### src/rtl/tetris_collision_check.sv
// Checks whether a candidate tetromino placement is legal: walks the 4 cells from the
// offsets block, bounds-checks each one and looks it up in the 1-cycle-latency board RAM.
module tetris_collision_check #(
    parameter int BOARD_W = 10,
    parameter int BOARD_H = 20,
    parameter int ADDR_W  = 8
) (
    input  logic              clk,
    input  logic              reset,
    input  logic              req_valid,
    output logic              req_ready,
    input  logic [3:0]        req_x,
    input  logic [4:0]        req_y,
    input  logic [2:0]        req_shape,
    input  logic [1:0]        req_rot,
    output logic [2:0]        off_shape,
    output logic [1:0]        off_rot,
    input  logic [1:0]        dx0,
    input  logic [1:0]        dx1,
    input  logic [1:0]        dx2,
    input  logic [1:0]        dx3,
    input  logic [1:0]        dy0,
    input  logic [1:0]        dy1,
    input  logic [1:0]        dy2,
    input  logic [1:0]        dy3,
    output logic              rd_en,
    output logic [ADDR_W-1:0] rd_addr,
    input  logic              rd_data,
    output logic              resp_valid,
    input  logic              resp_ready,
    output logic              resp_blocked,
    output logic              resp_oob
);

    typedef enum logic [1:0] {IDLE, ISSUE, DRAIN, DONE} state_e;

    localparam logic [4:0]        BW_X = 5'(BOARD_W);
    localparam logic [5:0]        BH_Y = 6'(BOARD_H);
    localparam logic [ADDR_W-1:0] BW_A = ADDR_W'(BOARD_W);

    state_e      state_q, state_d;
    logic [1:0]  idx_q, idx_d;
    logic [3:0]  x_q, x_d;
    logic [4:0]  y_q, y_d;
    logic [2:0]  shape_q, shape_d;
    logic [1:0]  rot_q, rot_d;
    logic        blocked_q, blocked_d;
    logic        oob_q, oob_d;

    logic [1:0]        dx_sel, dy_sel;
    logic [4:0]        cell_x;
    logic [5:0]        cell_y;
    logic              cell_oob;
    logic              hit;
    logic [ADDR_W-1:0] cell_addr;

    always_comb begin
        case (idx_q)
            2'd0:    begin dx_sel = dx0; dy_sel = dy0; end
            2'd1:    begin dx_sel = dx1; dy_sel = dy1; end
            2'd2:    begin dx_sel = dx2; dy_sel = dy2; end
            default: begin dx_sel = dx3; dy_sel = dy3; end
        endcase
    end

    // Widened sums so an anchor near the edge reports OOB instead of wrapping back in.
    assign cell_x    = {1'b0, x_q} + {3'b000, dx_sel};
    assign cell_y    = {1'b0, y_q} + {4'b0000, dy_sel};
    assign cell_oob  = (cell_x >= BW_X) || (cell_y >= BH_Y);
    assign cell_addr = ADDR_W'(cell_y) * BW_A + ADDR_W'(cell_x);
    // rd_data in ISSUE idx>=1 is the occupancy of the previous cell.
    assign hit       = (idx_q != 2'd0) && rd_data;

    always_comb begin
        state_d    = state_q;
        idx_d      = idx_q;
        x_d        = x_q;
        y_d        = y_q;
        shape_d    = shape_q;
        rot_d      = rot_q;
        blocked_d  = blocked_q;
        oob_d      = oob_q;
        req_ready  = 1'b0;
        rd_en      = 1'b0;
        rd_addr    = '0;
        resp_valid = 1'b0;
        case (state_q)
            IDLE: begin
                req_ready = 1'b1;
                if (req_valid) begin
                    x_d       = req_x;
                    y_d       = req_y;
                    shape_d   = req_shape;
                    rot_d     = req_rot;
                    idx_d     = 2'd0;
                    blocked_d = 1'b0;
                    oob_d     = 1'b0;
                    state_d   = ISSUE;
                end
            end
            ISSUE: begin
                if (hit) begin
                    blocked_d = 1'b1;
                    oob_d     = 1'b0;
                    state_d   = DONE;
                end else if (cell_oob) begin
                    blocked_d = 1'b1;
                    oob_d     = 1'b1;
                    state_d   = DONE;
                end else begin
                    rd_en   = 1'b1;
                    rd_addr = cell_addr;
                    if (idx_q == 2'd3) state_d = DRAIN;
                    else               idx_d   = idx_q + 2'd1;
                end
            end
            DRAIN: begin
                blocked_d = rd_data;
                oob_d     = 1'b0;
                state_d   = DONE;
            end
            default: begin
                resp_valid = 1'b1;
                if (resp_ready) state_d = IDLE;
            end
        endcase
    end

    always_ff @(posedge clk or posedge reset) begin
        if (reset) begin
            state_q   <= IDLE;
            idx_q     <= 2'd0;
            x_q       <= 4'd0;
            y_q       <= 5'd0;
            shape_q   <= 3'd0;
            rot_q     <= 2'd0;
            blocked_q <= 1'b0;
            oob_q     <= 1'b0;
        end else begin
            state_q   <= state_d;
            idx_q     <= idx_d;
            x_q       <= x_d;
            y_q       <= y_d;
            shape_q   <= shape_d;
            rot_q     <= rot_d;
            blocked_q <= blocked_d;
            oob_q     <= oob_d;
        end
    end

    assign off_shape    = shape_q;
    assign off_rot      = rot_q;
    assign resp_blocked = blocked_q;
    assign resp_oob     = oob_q;

endmodule

### config.mk
export PLATFORM = asap7
export DESIGN_NAME = tetris_collision_check
export DESIGN_NICKNAME = d
export VERILOG_FILES = /design/src/rtl/tetris_collision_check.sv
export SDC_FILE = /design/constraint.sdc
export NUM_CORES = 1
export LEC_CHECK = 0
export BUFFER_PORTS_ARGS = -buffer_cell BUFx4_ASAP7_75t_R
export CAP_MARGIN = 20
export CORE_ASPECT_RATIO = 1.75
export CORE_MARGIN = 1
export CORE_UTILIZATION = 58
export CORNER = TC
export DETAILED_ROUTE_END_ITERATION = 10
export PLACE_DENSITY = 0.9
export SLEW_MARGIN = 20
export SYNTH_ARGS = -nofsm -noshare
export SYNTH_HDL_FRONTEND = slang
export SYNTH_SLANG_ARGS = --single-unit
### constraint.sdc
# times in ps, capacitances in fF
create_clock -name clk -period 1930 [get_ports clk]
set_input_delay 96.5 -clock clk [delete_from_list [all_inputs] [get_ports clk]]
set_output_delay 96.5 -clock clk [all_outputs]
set_load 5 [all_outputs]
; ---- After elaboration in Yosys (flattened, before gate mapping)
; Index checks and enable logic that the tools add are counted.
; Widths: inputs -> output; s select.
[classes]
div = 0
n_bitwise = 0
mul = 1
n_reduce_logical = 13
n_lt_le_gt_ge = 2
eq_ne = 11
n_shift = 0
n_mux = 27
n_addsub = 4
[ops]
columns = cell, n
row1 = $mux 8, 3
row2 = $mux 2, 9
row3 = $pmux 2 s3, 3
row4 = $mux 1, 9
row5 = $add 8x5->8, 1
row6 = $ne 2x2->1 const B, 4
row7 = $mul 6x3->7 const B, 1
row8 = $add 5x2->6, 1
row9 = $eq 2x2->1 const B, 3
row10 = $ge 6x5->1 const B, 1
row11 = $pmux 1 s3, 2
row12 = $reduce_and 3->1, 2
row13 = $add 4x2->5, 1
row14 = $ge 5x4->1 const B, 1
row15 = $reduce_and 5->1, 1
row16 = $eq 2x1->1 const B, 2
row17 = $logic_not 2->1, 2
row18 = $ne 4x4->1 const B, 1
row19 = $pmux 2 s2, 1
row20 = $reduce_bool 2->1, 2
row21 = $reduce_bool 4->1, 1
row22 = $ne 3x3->1 const B, 1
row23 = $reduce_bool 3->1, 1
row24 = $reduce_or 3->1, 1
row25 = 4 further kinds, 4
[word_totals]
regBits = 20
ram_bits = 0
input_bits = 35
mem_bits_ro = 0
latchBits = 0
memories = 0

; ---- Longest topological paths before layout
; Gate-level depths: netlist (run 1).
[logic_depth]
depth_word = 8
mapped_depth = 20
mapped_depth_nobuf = 17

; ---- Least setup slack after synthesis (run 1)
; No wires, ideal clock.
[synth_path]
kind = reg-to-output
start = register idx_q[0]
end = output port rd_addr[6]
setup_slack_ps = 1196.5
t_required_ps = 1833.5
stages_incl_launch_ff = 21
arrival_ps = 637.0
n_path_buf = 3
cell_sequence = DFFASRHQNx1 BUFx3 BUFx2 INVx1 AO21x1 OR2x2 OA21x2 FAx1 BUFx6f NOR2x1 XNOR2x2 XNOR2x2 OR2x2 FAx1 INVx1 NOR2x1 NAND2x1 AOI211x1 OR4x1 XOR2x2 AND2x4
[synth_between]
elab_chain_len = 8
[synth_rtl]
columns = element, line
row1 = start: declaration, 42  ; logic [1:0] idx_q, idx_d;
row2 = start signal: assignment, 141  ; idx_q <= idx_d;
row3 = "$eq 2x2->1, or another cell as far along", 58  ; case (idx_q)
row4 = $pmux 2 s3, 58
row5 = $add 5x2->6 or $add 4x2->5 (tied branches), "68, 67"
row6 = "$mul 6x3->7, or another cell as far along", 70  ; assign cell_addr = ADDR_W'(cell_y) * BW_A + ADDR_W'(cell_x);
row7 = $add 8x5->8 or $logic_or 1x1->1 (tied branches), "70, 69"
row8 = $mux 8, 106  ; end else if (cell_oob) begin
row9 = $mux 8 *, 102  ; if (hit) begin
row10 = $mux 8 *, 87  ; case (state_q)
row11 = end: declaration, 27  ; output logic [ADDR_W-1:0] rd_addr,
; Every way passes the cells marked *; elsewhere a longest branch is shown, timed or not.

; ---- Final worst setup path (run 1)
; Same ends and word-level chain as after synthesis.

==> results of run 1 <==
[cell usage in the layout, fill, tap and decap left out, drive strengths merged, types with 7 or more instances in the layout]
| cell type | instances |
|---|---|
| BUF | 56 |
| INV | 35 |
| AO21 | 25 |
| DFFASRHQN | 20 |
| TIEHI | 20 |
| OA21 | 18 |
| NAND2 | 15 |
| AND2 | 14 |
| XNOR2 | 12 |
| AND3 | 7 |
[logic make-up (layout without fill, tap and decap cells)]
group | Yosys count | after routing | synth area share
flops | 20 | 20 | 0.292
compound gates | 66 | 66 | 0.273
xor+xnor | 14 | 14 | 0.0870
buf+inv | 44 | 91 | 0.0882
other cells | 1 | 20 | 0.00168
fa+ha+maj | 8 | 8 | 0.0545
simple gates | 57 | 57 | 0.204
[metal layers]
metal	wire, um	GRT usage
M2	150	0.160
M3	298	0.198
M4	42	0.0207
M5	35	0.0408
M6	0	0
M7	0	0
[layout make-up]
type	count	area [um2]	share of cell area
Sequential cell	20	7.58	0.225
Inverter	35	1.55	0.0460
Multi-Input combinational cell	145	16.1	0.477
Tap cell	64	1.87	0.0555
Clock buffer	4	0.394	0.0117
Tie cell	20	0.875	0.0260
Timing Repair Buffer	52	5.31	0.158
[sequential cells by signal, summed over array words and instances, names as in the netlist]
| signal | flops |
|---|---|
| x_q | 4 |
| resp_blocked | 1 |
| off_rot | 2 |
| idx_q | 2 |
| state_q | 2 |
| off_shape | 3 |
| y_q | 5 |
| resp_oob | 1 |
[worst paths after layout]
path	from	endpoint	depth (start not counted)
worst min-delay path	req_x[1]	x_q[1]$_DFFE_PP0P_	2
worst min register to register	resp_oob$_DFFE_PP0P_	resp_oob$_DFFE_PP0P_	2
min in group asynchronous	reset	off_shape[1]$_DFFE_PP0P_	2
max in group asynchronous	reset	x_q[3]$_DFFE_PP0P_	2
worst max-delay path	idx_q[0]$_DFFE_PP0P_	rd_addr[6]	17
worst max register to register	idx_q[0]$_DFFE_PP0P_	idx_q[0]$_DFFE_PP0P_	9
[through the flow]
stage | instance area [um2] | worst slack [ps] | hold WS [ps] | instances
6_report | 33.6 | 1015 | 71.5 | 340
5_1_grt | 33.6 | 976 | 69.6 | 340
4_1_cts | 33.6 | 1018 | 72.0 | 340
3_5_place_dp | 33.2 | 1076 | 73.6 | 336
3_3_place_gp | 33.2 | 1096 | 74.0 | 336
2_1_floorplan | 26.8 | 1197 | 74.1 | 229
[synthesized netlist by cell type (4+ instances only)]
cell type / n / area [um2]
DFFASRHQNx1: 20 / 7.58
XNOR2x2: 11 / 1.76
OA21x2: 18 / 1.84
AOI21x1: 4 / 0.467
BUFx2: 7 / 0.510
OAI21x1: 6 / 0.700
NOR2x1: 4 / 0.350
AO21x1: 25 / 2.19
OR2x2: 6 / 0.525
NAND2x1: 15 / 1.31
INVx1: 34 / 1.49
OA211x2: 5 / 0.583
AND2x2: 13 / 1.14
FAx1: 5 / 1.02
AND3x1: 7 / 0.612
==> impl_metrics.tcl, run 1 <==
set metrics [dict create \
    cts.path.max_buffers 2 \
    clock-sinks 20 \
    path_common_cell "INVx1" \
    port-buffer-count 52 \
    cts_hold_buf 0 \
    vias_per_cell 6.02 \
    ys_ff_latch 20 \
    grt_pass1_vias 2031 \
    gp_congestion 0.534 \
    antenna_left 0 \
    utilization 0.775 \
    syn-instance-count 210 \
    worstPathCellList "INVx1 -> AO21x1 -> OR2x2 -> OA21x2 -> FAx1 -> INVx1 -> XNOR2x2 -> OR2x2 -> FAx1 -> INVx1 -> NOR2x1 -> NAND2x1 -> AOI211x1 -> OR4x1 -> XOR2x2 -> AND2x4 -> BUFx4" \
    synth_area_per_cell_um2 0.124 \
    numCtsBuffers 3 \
    finalWorstPathRequiredPeriod_ps 915 \
    die_x_um 7.06 \
    grt_max_degree 21 \
    hold_viol_final 0 \
    ys_warn_count 1 \
    critPathSlowestCell "DFFASRHQNx1" \
    cts_tree "done" \
    grt_usage 0.0872 \
    ioPinCount 53 \
    worstPathRequired_ps 1834 \
    setup_violations 0 \
    dr.pass1.iters 3 \
    synth_area_um2 26.0 \
    report.final.slew_viol_count 0 \
    h-tree-depth 1 \
    die_area_um2 76.6 \
    grt_pass1_wl_um 881 \
    diodes 0 \
    die_y_um 10.9 \
    ys_async_sr_fraction 1.00 \
    fin_tns_setup_ps 0 \
    num_rows 32 \
    cts_root_buf "BUFx2" \
    insertion_delay_ps 48 \
    crit_type "flop to primary output" \
    cpPeakStageDelay_ps 109 \
    outcome "completed" \
    layout.nets 317 \
    area_growth_pct 29.5 \
    tightest_slew_ps 175 \
    fillers 238 \
    cts_resized 0 \
    hpwl_um 442 \
    fmax_mhz 1090 \
    fin_crit_sh 0.474 \
    vias 2048 \
    synth_ff_type "DFFASRHQNx1" \
    routed_wl_um 526 \
    worstPathArrival_ps 819 \
    cpLargestDelayFamily "adder cells" \
    cp_num_buf_inv 4 \
    crit_path_start_kind "flop" \
    cp-end-kind "primary output" \
    clk_pin_slew_ps 37 \
    overflow 0 \
    max-cap-violations 0 \
    fin_skew_ps 5.25 \
    ys_types 34 \
    drtIter0Drc 29 \
    core_area_um2 43.4 \
    post_cts.repair.setup_buffers 0 \
    layout-drive-gt1-share 0.431 \
    worstPathMaxFanout 15 \
    rsz0062_at_grt "false" \
    hold_class "primary input to flop" \
    ys_seq_area_frac 0.292 \
    slew_headroom 0.452 \
    start_util 0.598 \
    r2r_slack_ps 1422 \
    drc 0 \
    wl_per_cell_um 1.55 \
]
Power of run 1 is not shown: default switching activity piles up to over one toggle a cycle in this logic, so the estimate is an artifact.
==> run 2: changes to the inputs <==
Settings changed: CORE_UTILIZATION 58 to 54, PLACE_DENSITY 0.9 to 0.85.
Clock period 1930 ps to 902 ps, I/O delays scaled along.
==> impl_metrics.tcl, run 2 (synthesized netlist as in run 1, its figures left out) <==
set metrics [dict create \
    largest_reg_flops 5 \
    grt_max_degree 21 \
    clk_pin_slew_ps 39 \
    vias_per_cell 5.89 \
    core_area_um2 46.2 \
    r2r-start "idx_q[0]$_DFFE_PP0P_" \
    critPathSlowestCell "DFFASRHQNx1" \
    numCtsBuffers 3 \
    fin_skew_ps 5.91 \
    ioPinCount 53 \
    clock-sinks 20 \
    die_y_um 11.2 \
    post_cts.repair.setup_buffers 0 \
    worstPathMaxFanout 15 \
    cts_hold_buf 0 \
    report.final.slew_viol_count 0 \
    largest_register "y_q" \
    crit_start "idx_q[0]$_DFFE_PP0P_" \
    insertion_delay_ps 49 \
    port-buffer-count 52 \
    fin_crit_sh 0.947 \
    top_usage_layer "M3" \
    max-cap-violations 0 \
    cts_resized 0 \
    ff2ff_path_depth 9 \
    cts_tree "done" \
    antenna_left 0 \
    vias 2015 \
    cpPeakStageDelay_ps 108 \
    cts.path.max_buffers 2 \
    reg2reg_to "idx_q[0]$_DFFE_PP0P_" \
    cp_num_buf_inv 4 \
    crit_type "flop to primary output" \
    fin_tns_setup_ps 0 \
    finalWorstPathRequiredPeriod_ps 855 \
    crit_end "rd_addr[6]" \
    slew_headroom 0.467 \
    cts_root_buf "BUFx2" \
    layout.nets 317 \
    wl_per_cell_um 1.53 \
    worstPathArrival_ps 810 \
    rsz0062_at_grt "false" \
    cpLargestDelayFamily "adder cells" \
    hold_viol_final 0 \
    grt_pass1_wl_um 882 \
    start_util 0.562 \
    routed_wl_um 524 \
    dr.pass1.iters 5 \
    outcome "completed" \
    diodes 0 \
    die_x_um 7.24 \
    num_rows 33 \
    holdWs_ps 17.7 \
    grt_pass1_vias 2105 \
    gr-usage-m3 0.196 \
    path_depth 17 \
    overflow 0 \
    fin_ws_ps 47.4 \
    final_cell_mix "BUFx4 (52), INVx1 (34), AO21x1 (25)" \
    crit_path_start_kind "flop" \
    mostFrequentLayoutCell "BUFx4" \
    path_common_cell "INVx1" \
    drc 0 \
    hold_class "primary input to flop" \
    use_m2 0.146 \
    setup_violations 0 \
    use_m4 0.0285 \
    drtIter0Drc 36 \
    r2r_slack_ps 397 \
    h-tree-depth 1 \
    postLayoutCellArea_um2 33.6 \
    worstPathRequired_ps 857 \
    gp_congestion 0.537 \
    fillers 267 \
    tightest_slew_ps 170 \
    layout-drive-gt1-share 0.431 \
    hpwl_um 439 \
    grt_usage 0.0844 \
    cp-end-kind "primary output" \
    pre_cts_ws_ps 107 \
    die_area_um2 80.9 \
    dpl_cell_area_um2 33.3 \
    worstPathCellList "INVx1 -> AO21x1 -> OR2x2 -> OA21x2 -> FAx1 -> INVx1 -> XNOR2x2 -> OR2x2 -> FAx1 -> INVx1 -> NOR2x1 -> NAND2x1 -> AOI211x1 -> OR4x1 -> XOR2x2 -> AND2x4 -> BUFx4" \
    fmax_mhz 1170 \
    area_growth_pct 29.3 \
]
[run 2: per-layer routing]
metal  part of all wire  wire (um)
M3                 0.56        293
M6                    0          0
M2                 0.28        146
M5                0.061         32
M7                    0          0
M4                0.097         51
[run 2: cell type report]
| class | instances | area [um2] | area share |
|---|---|---|---|
| Tap cell | 66 | 1.92 | 0.0573 |
| Timing Repair Buffer | 52 | 5.31 | 0.158 |
| Clock inverter | 1 | 0.0729 | 0.00217 |
| Multi-Input combinational cell | 145 | 16.1 | 0.478 |
| Tie cell | 20 | 0.875 | 0.0261 |
| Inverter | 35 | 1.55 | 0.0460 |
| Clock buffer | 3 | 0.219 | 0.00651 |
| Sequential cell | 20 | 7.58 | 0.226 |
[run 2: how the worst min path moves through the flow]
stage | startpoint | end | slack [ps] | depth (start not counted)
global route | req_shape[0] | off_shape[0]$_DFFE_PP0P_ | 14 | 2
detailed placement | resp_oob$_DFFE_PP0P_ | resp_oob$_DFFE_PP0P_ | 76 | 2
CTS | req_y[4] | y_q[4]$_DFFE_PP0P_ | 19 | 2
global placement | resp_oob$_DFFE_PP0P_ | resp_oob$_DFFE_PP0P_ | 75 | 2
floorplan | req_rot[0] | off_rot[0]$_DFFE_PP0P_ | 56 | 1
finish | req_y[1] | y_q[1]$_DFFE_PP0P_ | 18 | 2
[run 2: worst reg2reg max path, delay by kind of cell, from the launching register on]
family | cells | stage delay, ps
adder cells (fa/ha/maj) | 1 | 91
AND/OR/NAND/NOR | 3 | 131
AO/OA/AOI/OAI | 4 | 100
buffers and inverters | 1 | 62
flip-flops | 1 | 108
[run 2: per-stage QoR]
| stage | cells | utilization |
|---|---|---|
| 2_1_floorplan | 229 | - |
| 3_3_place_gp | 338 | 0.721 |
| 3_5_place_dp | 338 | 0.721 |
| 4_1_cts | 342 | 0.727 |
| 5_1_grt | 342 | 0.727 |
| 6_report | 342 | 0.727 |
Power of run 2 is left out for the same reason.
==> run 3: changes to the inputs <==
Settings changed: CORE_UTILIZATION 54 to 49, PLACE_DENSITY 0.85 to 0.81.
Clock period 902 ps to 750 ps, I/O delays scaled along.
==> impl_metrics.tcl, run 3 (synthesized netlist as in run 1, its figures left out) <==
set metrics [dict create \
    rsz0062_at_grt "false" \
    cp-end-kind "primary output" \
    tightest_slew_ps 168 \
    layout.nets 321 \
    reg2reg_to "idx_q[0]$_DFFE_PP0P_" \
    antenna_left 0 \
    slew_headroom 0.473 \
    grt_pass1_wl_um 893 \
    final_cell_mix "BUFx4 (52), INVx1 (34), AO21x1 (25)" \
    fin_crit_sh 0.954 \
    diodes 0 \
    vias_per_cell 5.82 \
    min_path_cells 2 \
    insertion_delay_ps 45 \
    hold_viol_final 0 \
    utilization 0.659 \
    finalWorstPathRequiredPeriod_ps 716 \
    fmax_mhz 1400 \
    layout-drive-gt1-share 0.437 \
    grt_usage 0.0771 \
    die_area_um2 87.2 \
    outcome "completed" \
    r2r_slack_ps 271 \
    setup_violations 0 \
    grt_max_degree 21 \
    fin_skew_ps 4.42 \
    overflow 0 \
    placedCellCount 345 \
    fin_tns_setup_ps 0 \
    crit_type "flop to primary output" \
    min_to "x_q[1]$_DFFE_PP0P_" \
    worstPathCellList "BUFx3 -> AND2x2 -> AO21x1 -> OA21x2 -> FAx1 -> INVx1 -> XNOR2x2 -> OR2x2 -> FAx1 -> INVx1 -> NOR2x1 -> NAND2x1 -> AOI211x1 -> OR4x1 -> XOR2x2 -> AND2x4 -> BUFx4" \
    largest_reg_flops 5 \
    r2r-start "idx_q[1]$_DFFE_PP0P_" \
    num_rows 35 \
    gp_congestion 0.528 \
    die_y_um 11.6 \
    drc 0 \
    post_cts.repair.setup_buffers 1 \
    hp-start "req_x[1]" \
    grt_pass1_vias 2076 \
    clk_pin_slew_ps 33 \
    critPathSlowestCell "DFFASRHQNx1" \
    dpl_cell_area_um2 33.7 \
    m3_length_um 299 \
    wl_m4_um 45 \
    area_growth_pct 30.8 \
    worstPathMaxFanout 12 \
    max-cap-violations 0 \
    port-buffer-count 52 \
    largest_register "y_q" \
    worstPathRequired_ps 713 \
    vias 2031 \
    numCtsBuffers 3 \
    mostFrequentLayoutCell "BUFx4" \
    drtIter0Drc 29 \
    ioPinCount 53 \
    worstPathArrival_ps 678 \
    postLayoutCellArea_um2 34.0 \
    core_area_um2 51.5 \
    die_x_um 7.50 \
    crit_path_start_kind "flop" \
    dr.pass1.iters 4 \
    ff2ff_path_depth 9 \
    hpwl_um 444 \
    clock-sinks 20 \
    start_util 0.504 \
    cpPeakStageDelay_ps 74 \
    drt-m2-wl_um 150 \
    report.final.slew_viol_count 0 \
    cts_tree "done" \
    cts.path.max_buffers 2 \
    fin_cells 349 \
    hold_class "primary input to flop" \
    h-tree-depth 1 \
    cts_root_buf "BUFx2" \
    wl_per_cell_um 1.51 \
    routed_wl_um 528 \
    cts_resized 0 \
    cts_hold_buf 0 \
]
run 3: changes by cell type in the layout (fill, tap and decap cells not counted), sizes merged:
cell,delta
BUF,+4
INV,-1
run 3: metal layers:
layer  up-vias  GRT usage  part of all wire
M1         804          -                 -
M2        1082      0.140              0.28
M3         113      0.179              0.57
M4          32     0.0205             0.085
M5           0     0.0309             0.063
M6           0          0                 0
M7           -          0                 0
run 3: worst max-delay path by stage:
stage	from	end	slack, ps
after floorplan	idx_q[0]$_DFFE_PP0P_	rd_addr[6]	76
after global placement	idx_q[0]$_DFFE_PP0P_	rd_addr[6]	62
after detailed placement	idx_q[0]$_DFFE_PP0P_	rd_addr[6]	47
after CTS	idx_q[0]$_DFFE_PP0P_	rd_addr[6]	37
after global routing	idx_q[0]$_DFFE_PP0P_	rd_addr[6]	3
final	idx_q[0]$_DFFE_PP0P_	rd_addr[6]	34
run 3: area by class of cell:
| cell class | instances | area (um2) |
|---|---|---|
| Fill cell | 286 | 17.6 |
| Tie cell | 20 | 0.875 |
| Sequential cell | 20 | 7.58 |
| Timing Repair Buffer | 56 | 5.66 |
| Tap cell | 70 | 2.04 |
| Multi-Input combinational cell | 145 | 16.1 |
| Inverter | 35 | 1.55 |
| Clock buffer | 3 | 0.219 |
run 3: per-stage QoR:
stage                     hold WS, ps  worst slack [ps]
final                            16.4              34.4
after global routing             14.3              2.74
after CTS                        16.2              36.7
after detailed placement         72.3              46.8
after global placement           72.2              62.4
after floorplan                  48.2              75.5
run 3: worst max-delay path, delay by kind of cell, from the launching register on:
family | cells | cell delay [ps]
xor+xnor | 2 | 86
simple gates | 6 | 146
flops | 1 | 74
fa+ha+maj | 2 | 135
buf+inv | 4 | 129
compound gates | 3 | 60
Power of run 3 is left out for the same reason.
